`config.mk`:
```
export PLATFORM = asap7
export DESIGN_NAME = mem_req_arbiter
export DESIGN_NICKNAME = d
export VERILOG_FILES = /design/src/rtl/mem_req_arbiter.sv
export SDC_FILE = /design/constraint.sdc
export NUM_CORES = 1
export LEC_CHECK = 0
export BUFFER_PORTS_ARGS = -buffer_cell BUFx2_ASAP7_75t_R
export CAP_MARGIN = 20
export CORE_AREA = 1 1 11.8 12
export CORNER = BC
export DETAILED_ROUTE_END_ITERATION = 10
export DIE_AREA = 0 0 12.8 13
export PLACE_DENSITY = 0.81
export SLEW_MARGIN = 20
export SYNTH_ARGS = -nofsm -noshare
export SYNTH_HDL_FRONTEND = slang
export SYNTH_SLANG_ARGS = --single-unit
```
`constraint.sdc`:
```
# times in ps, capacitances in fF
create_clock -name clk -period 215 [get_ports clk]
set_input_delay 43 -clock clk [delete_from_list [all_inputs] [get_ports clk]]
set_output_delay 43 -clock clk [all_outputs]
set_load 0.5 [all_outputs]
```
`src/rtl/mem_req_arbiter.sv`:
```
// ============================================================================
//  Module   : mem_req_arbiter
//  Brief    : Shares one SRAM-like bus between instruction fetch and data
//             access, with a per-side completion pulse and stall requests.
//             Optional watchdog enabled by macro ARB_TIMEOUT_EN.
//  Revision : 1.0 - initial release
// ============================================================================
`default_nettype none

module mem_req_arbiter #(
    parameter int AW          = 32,
    parameter int DW          = 32,
    parameter int TIMEOUT_CYC = 255
) (
    input  logic          clk,
    input  logic          rst,
    // instruction-fetch side
    input  logic          i_req,
    input  logic [AW-1:0] i_addr,
    input  logic          i_cancel,
    output logic [DW-1:0] i_rdata,
    output logic          i_data_ok,
    // data-access side
    input  logic          d_req,
    input  logic          d_wr,
    input  logic [1:0]    d_size,
    input  logic [AW-1:0] d_addr,
    input  logic [DW-1:0] d_wdata,
    output logic [DW-1:0] d_rdata,
    output logic          d_data_ok,
    // shared bus
    output logic          bus_req,
    output logic          bus_wr,
    output logic [1:0]    bus_size,
    output logic [AW-1:0] bus_addr,
    output logic [DW-1:0] bus_wdata,
    input  logic          bus_addr_ok,
    input  logic          bus_data_ok,
    input  logic [DW-1:0] bus_rdata,
    // hazard unit
    output logic          stall_if,
    output logic          stall_mem
`ifdef ARB_TIMEOUT_EN
    ,
    output logic          timeout_err
`endif
);

    typedef enum logic [1:0] {
        ST_IDLE = 2'd0,
        ST_ADDR = 2'd1,
        ST_DATA = 2'd2
    } state_t;

    localparam logic c_OWNER_I = 1'b0;
    localparam logic c_OWNER_D = 1'b1;

    state_t          r_state;
    state_t          w_state_nxt;
    logic            r_owner;
    logic            r_discard;
    logic            r_wr;
    logic [1:0]      r_size;
    logic [AW-1:0]   r_addr;
    logic [DW-1:0]   r_wdata;

    logic            w_grant_d;
    logic            w_grant_i;
    logic            w_busy;
    logic            w_done;

    // D wins ties in IDLE: the MEM-stage instruction is the older one.
    always_comb begin
        w_state_nxt = r_state;
        w_grant_d   = 1'b0;
        w_grant_i   = 1'b0;
        case (r_state)
            ST_IDLE: begin
                if (d_req) begin
                    w_grant_d   = 1'b1;
                    w_state_nxt = ST_ADDR;
                end else if (i_req && !i_cancel) begin
                    w_grant_i   = 1'b1;
                    w_state_nxt = ST_ADDR;
                end
            end
            ST_ADDR: begin
                if (bus_addr_ok) begin
                    w_state_nxt = ST_DATA;
                end
            end
            ST_DATA: begin
                if (bus_data_ok) begin
                    w_state_nxt = ST_IDLE;
                end
            end
            default: begin
                w_state_nxt = ST_IDLE;
            end
        endcase
    end

    always_ff @(posedge clk) begin
        if (rst) begin
            r_state   <= ST_IDLE;
            r_owner   <= c_OWNER_I;
            r_discard <= 1'b0;
            r_wr      <= 1'b0;
            r_size    <= 2'd0;
            r_addr    <= '0;
            r_wdata   <= '0;
        end else begin
            r_state <= w_state_nxt;
            if (w_grant_d) begin
                r_owner <= c_OWNER_D;
                r_wr    <= d_wr;
                r_size  <= d_size;
                r_addr  <= d_addr;
                r_wdata <= d_wdata;
            end else if (w_grant_i) begin
                r_owner <= c_OWNER_I;
                r_wr    <= 1'b0;
                r_size  <= 2'd2;
                r_addr  <= i_addr;
                r_wdata <= '0;
            end
            // A cancelled fetch still drains on the bus; only its pulse is dropped.
            if (w_done) begin
                r_discard <= 1'b0;
            end else if (w_busy && (r_owner == c_OWNER_I) && i_cancel) begin
                r_discard <= 1'b1;
            end
        end
    end

    assign w_busy = (r_state != ST_IDLE);
    assign w_done = (r_state == ST_DATA) && bus_data_ok;

    always_comb begin
        bus_req   = (r_state == ST_ADDR);
        bus_wr    = w_busy ? r_wr    : 1'b0;
        bus_size  = w_busy ? r_size  : 2'd0;
        bus_addr  = w_busy ? r_addr  : '0;
        bus_wdata = w_busy ? r_wdata : '0;
    end

    assign i_data_ok = w_done && (r_owner == c_OWNER_I) && !r_discard;
    assign d_data_ok = w_done && (r_owner == c_OWNER_D);
    assign i_rdata   = bus_rdata;
    assign d_rdata   = bus_rdata;

    assign stall_mem = d_req && !d_data_ok;
    assign stall_if  = (i_req && !i_data_ok) ||
                       ((r_owner == c_OWNER_I) && r_discard && w_busy);

`ifdef ARB_TIMEOUT_EN
    localparam int c_CNT_W = (TIMEOUT_CYC < 2) ? 1 : $clog2(TIMEOUT_CYC + 1);
    localparam logic [c_CNT_W-1:0] c_CNT_MAX  = c_CNT_W'(TIMEOUT_CYC);
    localparam logic [c_CNT_W-1:0] c_CNT_LAST = c_CNT_W'(TIMEOUT_CYC - 1);

    logic [c_CNT_W-1:0] r_cnt;
    logic               r_timeout_err;
    logic               w_state_chg;

    assign w_state_chg = (w_state_nxt != r_state);

    // Error is flagged on the edge at which the count reaches the limit.
    always_ff @(posedge clk) begin
        if (rst) begin
            r_cnt         <= '0;
            r_timeout_err <= 1'b0;
        end else begin
            if (w_state_chg) begin
                r_cnt <= '0;
            end else if (w_busy && (r_cnt != c_CNT_MAX)) begin
                r_cnt <= r_cnt + 1'b1;
            end
            if (w_busy && !w_state_chg && (r_cnt == c_CNT_LAST)) begin
                r_timeout_err <= 1'b1;
            end
        end
    end

    assign timeout_err = r_timeout_err;
`endif

endmodule

`default_nettype wire

```
==> results.cfg, run 1 <==
[outcome]
status = complete, but fails checks
violations = negative setup slack

[global_routing]
grt_pass1_vias = 3838
grt_use_total = 0.08224
grt_max_degree = 43
grt_first_pass_wirelength_microns = 1787
grt.overflow.total = 0

[final_layout]
instances_no_fill = 588
n_antenna_cell = 0
final_core_util = 0.5318
fillCellCount = 543
fin_area_sq_um = 61.72
final_nets = 643
drive_above_1_share = 0.6220
area_growth_pct = 25.53

[sta]
finalSetupTns_ps = -211.0
maxSlewViolCount = 0
setup_slack_ps = -7.890
rsz0062_at_grt = yes
hold_viol_final = 0
worst_pin_slew_ps = 87.71
max_clock_freq_ghz = 4.487
fin_crit_sh = 1.037
clock_skew_ps = 1.923
setup_viol = 43
period_minus_slack_ps = 222.9
slew_headroom = 0.7259

[pwr]
power_density_nw_per_um2 = 18670
vdd_ir_drop_max_mv = 6.863
total_power_mw = 1.153
p_leak_nw = 39.88

[drt]
vias = 3950
dr.first_iter.drc_count = 86
dr_wl_m4_microns = 203
wirelength_microns = 1171
wl_m2_microns = 363
post-route-drc-count = 0
drtPass1Iterations = 4
dr_wl_m3_microns = 497
ant_nets = 0
wl_per_cell_microns = 1.991
viasPerCell = 6.718

[yosys]
yosysWarnings = 1
syn-num-nets = 535
async_flop_share = 0
synth_common_cells = BUFx2 (83), INVx1 (74), DFFHQNx1 (71), AND2x2 (68), AO32x1 (34)
yosysTopAreaCell = DFFHQNx1
synth_cell_types = 22
netlist.area_leader.share = 0.4211
ys_seq_elements = 71
yosys.cell_count.top_type = BUFx2
synthFlopType = DFFHQNx1
syn-mean-instance-area_sq_um = 0.1238
syn_area_sq_um = 49.16
syn_inst = 397
synth_area_leaders = DFFHQNx1 (42%), BUFx2 (12%), AND2x2 (12%)
yosysSeqAreaShare = 0.4211

[floorplanning]
core_sq_um = 116.1
initial_core_util = 0.4236
die_y_microns = 13
die-area_sq_um = 166.4
chipWidth_microns = 12.80
ios = 274
num_rows = 40

[cts]
cts_tree = done
cts_sinks = 71
cts.htree.levels = 3
cts_buffer_depth = 2
cts.clk_slew.worst_paths_ps = 15
cts-buffers-inserted = 9
ctsHoldBuffers = 0
clkLatencyLatePin_ps = 45
cts_root_buffer = BUFx4

[worst_setup_path]
arrival_ps = 180
cp-start-kind = register
critPathMaxFanout = 15
cp-end-kind = output port
required_ps = 172
critical_path_class = reg2out

[placement]
dpl_cell_area_sq_um = 58.03
gp_congestion = 0.5635
placed_cells_incl_taps = 568
portBuffers = 177
hpwl_microns = 863.9

[worst_hold_path]
hold_class = in2reg

[run]
maxCapViolCount = 0
-- critical path, cell delays in order (launching register included) --
cell and delay (ps):
DFFHQNx2 50, NAND2x2 22, BUFx6f 19, AO21x1 16
OA21x2 16, BUFx3 11
-- worst paths after layout --
| check | from | end | slack [ps] | depth (start not counted) |
|---|---|---|---|---|
| setup / recovery | r_state[1] | stall_if | -8 | 5 |
| hold / removal | rst | r_state[0] | 7 | 2 |
| setup reg to reg | r_state[1] | r_addr[29] | 15 | 6 |
| hold reg to reg | r_wdata[26] | r_wdata[26] | 46 | 2 |
-- per-layer routing --
| layer | vias up | GRT usage | share of wire |
|---|---|---|---|
| M7 | - | 0 | 0 |
| M5 | 22 | 0.04519 | 0.079 |
| M1 | 1496 | - | - |
| M6 | 0 | 0.01011 | 0.011 |
| M4 | 183 | 0.04690 | 0.17 |
| M3 | 384 | 0.1399 | 0.42 |
| M2 | 1865 | 0.1716 | 0.31 |
-- logic make-up (layout without fill, tap and decap cells) --
family	after synthesis	after routing	synth area share
DFF	71	71	0.4211
AOI/OAI and AO/OA	77	77	0.2183
buffers and inverters	165	276	0.2067
and+or+nand+nor	84	84	0.1539
-- through the flow --
step                worst slack (ps)  hold WS [ps]
floorplan                      31.84         37.73
global placement               22.16         45.45
detailed placement             19.38         45.73
CTS                           -7.147         5.892
global route                  -15.20         4.219
finish                        -7.890         7.247
-- cells in the final DEF, fill, tap and decap left out, drive strengths merged --
cell type | Yosys | routed
OA21 | 4 | 4
AO21 | 2 | 2
INV | 74 | 74
AO222 | 32 | 32
AND2 | 69 | 69
NOR2 | 4 | 4
OR3 | 2 | 2
AO32 | 34 | 34
BUF | 91 | 202
OR2 | 1 | 1
NAND2 | 2 | 2
OA211 | 2 | 2
AOI21 | 2 | 2
AND5 | 1 | 1
DFFHQN | 71 | 71
OAI21 | 1 | 1
AND3 | 5 | 5
-- repair_timing --
action / 4_1_cts / 5_1_grt
setup buffers: 3 / 2
resized for setup: 7 / 36
cloned: 1 / 1
pin swaps: 2 / 15
endpoints found under the setup margin: 68 / 70
-- power by group --
| part | switching [mW] | internal, mW |
|---|---|---|
| Combinational | 0.116 | 0.137 |
| Sequential | 0.0143 | 0.556 |
| Clock | 0.165 | 0.165 |
-- final cells by class --
cell class                      instances  area, sq um  area share
Timing Repair Buffer                  188        14.64      0.2372
Multi-Input combinational cell        161        19.23      0.3116
Inverter                               74        3.251     0.05268
Sequential cell                        71        20.73      0.3359
Tap cell                               80        2.333     0.03780
Clock buffer                           14        1.531     0.02481
-- state kept, by name (all words and copies together) (netlist names) --
name,count
r_addr,32
r_wdata,32
r_size,2
r_state,2
r_discard,1
r_owner,1
r_wr,1
Note: power is estimated with default switching activity, not from simulation.
==> run 2, diff against run 1 <==
--- a/config.mk
+++ b/config.mk
@@ -7,11 +7,12 @@
 export LEC_CHECK = 0
 export BUFFER_PORTS_ARGS = -buffer_cell BUFx2_ASAP7_75t_R
 export CAP_MARGIN = 20
-export CORE_AREA = 1 1 11.8 12
+export CORE_AREA = 1 1 11.7 11.9
 export CORNER = BC
+export CTS_BUF_LIST = BUFx4_ASAP7_75t_R BUFx8_ASAP7_75t_R
 export DETAILED_ROUTE_END_ITERATION = 10
-export DIE_AREA = 0 0 12.8 13
-export PLACE_DENSITY = 0.81
+export DIE_AREA = 0 0 12.7 12.9
+export PLACE_DENSITY = 0.82
 export SLEW_MARGIN = 20
 export SYNTH_ARGS = -nofsm -noshare
 export SYNTH_HDL_FRONTEND = slang
==> constraint.sdc (replaced) <==
# times in ps, capacitances in fF
create_clock -name clk -period 215 [get_ports clk]
set_input_delay 43 -clock clk [delete_from_list [all_inputs] [get_ports clk]]
set_output_delay 43 -clock clk [all_outputs]
set_load 10 [all_outputs]
==> run 2 against run 1 <==
Compared with the run above: the flow still finishes with violations (negative setup slack); clock power is essentially flat; via count rose by 0.86%; sequential power about the same; register-to-register slack is essentially flat; combinational power up 39%; cell area rose by 5.6%; first-iteration DRC count grew 43%; non-clock buffer count fell by 3; highest routed layer unchanged; clock skew barely moved; global-route usage is 0.36 points higher.
==> results.cfg, run 2 (same netlist as run 1, synthesis figures left out) <==
[outcome]
status = complete, but fails checks
violations = negative setup slack

[drt]
dr.first_iter.drc_count = 123
wl_m2_microns = 415
dr_wl_m4_microns = 198
dr_wl_m3_microns = 504
ant_nets = 0
post-route-drc-count = 0
vias = 3984
maxUsedRoutingLayer = M6
wl_per_cell_microns = 2.077
drtPass1Iterations = 4
viasPerCell = 6.810
wirelength_microns = 1215

[floorplanning]
ios = 274
die-area_sq_um = 163.8
chipWidth_microns = 12.70
initial_core_util = 0.4279
core_sq_um = 114.9
num_rows = 40
die_y_microns = 12.90

[final_layout]
layout_common_cells = BUFx2 (106), INVx1 (73), DFFHQNx1 (70)
final_core_util = 0.5670
layout_commonest_cell = BUFx2
final_nets = 640
drive_above_1_share = 0.6198
area_growth_pct = 32.50
n_antenna_cell = 0
fillCellCount = 503
top_regs = r_addr (32), r_wdata (32)

[run]
maxCapViolCount = 0

[pwr]
total_power_mw = 1.253
p_leak_nw = 45.85
power_density_nw_per_um2 = 19230
vdd_ir_drop_max_mv = 7.623

[sta]
slew_headroom = 0.7051
maxSlewViolCount = 0
setup_slack_ps = -25.17
max_clock_freq_ghz = 4.164
fin_worst_hold_slack_ps = 6.996
rsz0062_at_grt = yes
clock_skew_ps = 1.929
hold_viol_final = 0
period_minus_slack_ps = 240.2
setup_viol = 70
fin_crit_sh = 1.117
worst_pin_slew_ps = 94.38
finalSetupTns_ps = -1303

[worst_setup_path]
cp-end-kind = output port
required_ps = 172
crit_family = flip-flops
arrival_ps = 197
cp-start-kind = register
path_cells = NAND2x2 -> BUFx12f -> AND2x2 -> BUFx4f
critPathMaxFanout = 34
slowest_stage = DFFHQNx2
r2r_start = r_state[1]
r2r_setup_slack_ps = 14
crit_buf_inv = 2
cp_slowest_stage_delay_ps = 54
crit_start = r_state[0]
critical_path_class = reg2out

[global_routing]
grt_first_pass_wirelength_microns = 1825
grt.overflow.total = 0
grt_pass1_vias = 3848
grt_use_total = 0.08588
grt_max_degree = 67

[cts]
cts-buffers-inserted = 9
cts_sinks = 71
clkLatencyLatePin_ps = 45
cts.htree.levels = 3
cts_buffer_depth = 2
cts_tree = done
cts_root_buffer = BUFx4
cts.clk_slew.worst_paths_ps = 16
ctsHoldBuffers = 0

[worst_hold_path]
hold_start = rst
hold_class = in2reg

[placement]
hpwl_microns = 845.3
gp_congestion = 0.5603
portBuffers = 177
==> run 2: cell type report <==
cell class,count,area (sq um),area share
flip-flops and latches,71,20.72,0.3180
inverters,74,3.251,0.04991
clock buffers,13,1.473,0.02261
clock inverters,1,0.05832,0.0008953
multi-input cells,161,18.59,0.2854
well taps,80,2.333,0.03581
repair buffers,185,18.72,0.2874
==> run 2: report_power, final <==
| part | switching [mW] | internal [mW] | total, mW | leakage, nW |
|---|---|---|---|---|
| registers | 0.0153 | 0.555 | 0.571 | 11.6 |
| logic | 0.193 | 0.159 | 0.352 | 33.1 |
| clock network | 0.165 | 0.165 | 0.330 | 1.17 |
==> run 2: final timing paths <==
path,endpoint,depth (start not counted)
max,bus_wdata[1],4
min,r_state[0],2
max reg2reg,r_addr[23],6
min reg2reg,r_wdata[12],2
==> run 2: timing repair <==
| item | CTS | global route |
|---|---|---|
| setup buffers | 1 | 3 |
| pin swaps | 1 | 4 |
| gates resized for setup | 147 | 58 |
| cloned | 0 | 0 |
| endpoints found under the setup margin | 69 | 70 |
==> run 2: per-stage QoR <==
stage,cell area [sq um],setup slack (ps),std cells
after floorplan,49.16,5.763,397
after global placement,58.00,19.26,567
after detailed placement,58.00,14.65,567
after CTS,62.99,-19.99,582
after global routing,65.14,-27.82,585
final,65.14,-25.17,585
==> run 2: metal layers <==
layer,vias up,global-route usage
M1,1490,-
M2,1991,0.1750
M3,326,0.1505
M4,144,0.05868
M5,33,0.03862
M6,0,0.007173
M7,-,0
==> run 3, diff against run 2 <==
--- a/config.mk
+++ b/config.mk
@@ -5,14 +5,15 @@
 export SDC_FILE = /design/constraint.sdc
 export NUM_CORES = 1
 export LEC_CHECK = 0
+export ABC_AREA = 1
 export BUFFER_PORTS_ARGS = -buffer_cell BUFx2_ASAP7_75t_R
 export CAP_MARGIN = 20
-export CORE_AREA = 1 1 11.7 11.9
+export CORE_AREA = 1 1 14.7 14.9
 export CORNER = BC
 export CTS_BUF_LIST = BUFx4_ASAP7_75t_R BUFx8_ASAP7_75t_R
 export DETAILED_ROUTE_END_ITERATION = 10
-export DIE_AREA = 0 0 12.7 12.9
-export PLACE_DENSITY = 0.82
+export DIE_AREA = 0 0 15.7 15.9
+export PLACE_DENSITY = 0.7
 export SLEW_MARGIN = 20
 export SYNTH_ARGS = -nofsm -noshare
 export SYNTH_HDL_FRONTEND = slang
==> constraint.sdc (replaced) <==
# times in ps, capacitances in fF
create_clock -name clk -period 250 [get_ports clk]
set_input_delay 50 -clock clk [delete_from_list [all_inputs] [get_ports clk]]
set_output_delay 50 -clock clk [all_outputs]
set_load 10 [all_outputs]
==> run 3 against run 2 <==
Compared with the run above: the run still ends with negative setup slack unresolved; hold slack gained 9.4 ps; die area grew 52%; sequential cell count is the same; combinational power grew 41%; global-route usage shrank 0.98 points; sequential power shrank 15%; final cell count grew 51%; critical path depth is the same; utilization shrank 7.7 points; total power grew 3.1%; cell area grew 41%; register-to-register slack gained 22 ps; critical path type unchanged.
==> results.cfg, run 3 <==
[worst_setup_path]
critPathMaxFanout = 26
path_cells = NAND2x2 -> BUFx10 -> AND2x2 -> BUFx3
reg2reg_depth = 6
cp_slowest_stage_delay_ps = 54
required_ps = 200
cp-end-kind = output port
arrival_ps = 208
slowest_stage = DFFHQNx2
cp-start-kind = register
critical_path_class = reg2out

[global_routing]
grt_pass1_vias = 5140
grt.overflow.total = 0
grt_use_total = 0.07612
grt_first_pass_wirelength_microns = 2427
grt_max_degree = 39

[pwr]
intPower_mw = 0.8213
p_leak_nw = 59.91
power_frac_seq = 0.374
p_sw_frac = 0.3640
power_density_nw_per_um2 = 14020
combPwrFrac = 0.384
p_clk_frac = 0.242
net-switching-power_mw = 0.4701
vdd_ir_drop_max_mv = 3.375

[floorplanning]
chipWidth_microns = 15.70
core_sq_um = 188.1
die-area_sq_um = 249.6
initial_core_util = 0.3910
die_y_microns = 15.90
num_rows = 51
ios = 274

[placement]
hpwl_microns = 1153
dp_slack_ps = 39.55
placed_cells_incl_taps = 835
gp_congestion = 0.5371
portBuffers = 177

[yosys]
synth_common_cells = BUFx2 (101), INVx1 (76), DFFHQNx1 (71), NAND2x1 (69), OAI21x1 (68)
async_flop_share = 0
syn-num-nets = 789
syn_area_sq_um = 73.56
synthFlopType = DFFHQNx1
ys_seq_elements = 71
netlist.area_leader.share = 0.2815
syn-mean-instance-area_sq_um = 0.1130
yosysTopAreaCell = DFFHQNx1
synth_cell_types = 18
yosys.cell_count.top_type = BUFx2
syn_inst = 651
yosysSeqAreaShare = 0.2815
yosysWarnings = 1
synth_area_leaders = DFFHQNx1 (28%), OAI21x1 (11%), AOI21x1 (11%)

[final_layout]
layout_commonest_cell = BUFx2
layout_common_cells = BUFx2 (110), INVx1 (76), BUFx3 (69), DFFHQNx1 (69)
top_regs = r_addr (32), r_wdata (32)
n_antenna_cell = 0
drive_above_1_share = 0.4202
final_nets = 916
fillCellCount = 952
instances_no_fill = 885
area_growth_pct = 25.25

[cts]
cts.htree.levels = 3
cts_tree = done
cts_sinks = 71
clkLatencyLatePin_ps = 47
cts-buffers-inserted = 9
cts.clk_slew.worst_paths_ps = 19
cts_root_buffer = BUFx4
cts_buffer_depth = 2

[drt]
wl_per_cell_microns = 1.826
post-route-drc-count = 0
ant_nets = 0
dr.first_iter.drc_count = 73
dr_wl_m3_microns = 728
wirelength_microns = 1616
dr_wl_m4_microns = 168
wl_m2_microns = 599
viasPerCell = 6.301
vias = 5576
drtPass1Iterations = 3

[sta]
hold_viol_final = 0
setup_viol = 11
fin_crit_sh = 1.031
setup_slack_ps = -7.828
slew_headroom = 0.6650
period_minus_slack_ps = 257.8
max_clock_freq_ghz = 3.879
rsz0062_at_grt = yes
clock_skew_ps = 3.119
worst_pin_slew_ps = 107.2
maxSlewViolCount = 0

[worst_hold_path]
whs_path_depth = 3
hold_class = in2reg

[run]
maxCapViolCount = 0

[outcome]
status = complete, but fails checks
violations = negative setup slack
## run 3: cell types whose count changed in the layout (fill, tap and decap cells not counted), sizes merged, moves of 34 or more
cell / before / now
NAND2: 2 / 71
OAI21: 1 / 68
AOI21: 2 / 67
BUF: 198 / 244
AO32: 34 / 0
NOR2: 4 / 38
## run 3: cell families (layout without fill, tap and decap cells)
kind of cell	count (synthesis)	after routing	synth area share
flops	71	71	0.2815
simple gates	245	246	0.3310
compound gates	141	141	0.2224
buf+inv	194	325	0.1651
## run 3: per-stage QoR
stage                 util  TNS (ps)  instance area (sq um)  hold slack [ps]  total power [mW]
global placement    0.4415         0                  83.06            42.34            0.9157
detailed placement  0.4415         0                  83.06            42.66            0.9169
global route        0.4897    -307.1                  92.13            12.09             1.332
finish              0.4897    -46.03                  92.13            16.42             1.291
floorplan                -         0                  73.56            41.73            0.9319
CTS                 0.4569    -99.61                  85.96            14.45             1.234
## run 3: layout make-up
type	instances	area, sq um	area share
Multi-Input combinational cell	387	41.20	0.4472
Timing Repair Buffer	232	22.06	0.2394
Sequential cell	71	20.73	0.2250
Inverter	77	3.383	0.03671
Tap cell	102	2.974	0.03228
Clock buffer	12	1.443	0.01567
Clock inverter	4	0.3353	0.003640
## run 3: path summary, 6_finish.rpt
path                                  start          end  slack (ps)
worst min register to register         r_wr         r_wr          43
worst max-delay path             r_state[0]  bus_addr[2]          -8
worst max register to register   r_state[0]  r_wdata[17]          36
worst min-delay path            d_wdata[21]  r_wdata[21]          16
## run 3: critical path: cells and delay by family (launching register included)
kind	cells	cell delay (ps)
buffers and inverters	2	45
DFF	1	54
and+or+nand+nor	2	44
## run 3: power by group through the flow
stage | logic (mW) | clock network (mW) | registers (mW)
6_report | 0.496 | 0.312 | 0.483
5_1_grt | 0.515 | 0.333 | 0.484
4_1_cts | 0.431 | 0.319 | 0.484
3_5_place_dp | 0.419 | 0 | 0.498
3_3_place_gp | 0.418 | 0 | 0.498
2_1_floorplan | 0.436 | 0 | 0.496
## run 3: routing by layer
| layer | part of all wire | global-route usage | vias up |
|---|---|---|---|
| M7 | 0 | 0 | - |
| M6 | 0.0031 | 0.003557 | 0 |
| M5 | 0.071 | 0.03817 | 36 |
| M4 | 0.10 | 0.03454 | 165 |
| M3 | 0.45 | 0.1412 | 320 |
| M2 | 0.37 | 0.1589 | 2796 |
| M1 | - | - | 2259 |
## run 3: what timing repair did
action | CTS | global route
resized for setup | 47 | 96
cloned | 1 | 3
pin swaps | 1 | 2
setup buffers | 1 | 29
setup endpoints to repair | 64 | 67
hold buffers | 0 | 0
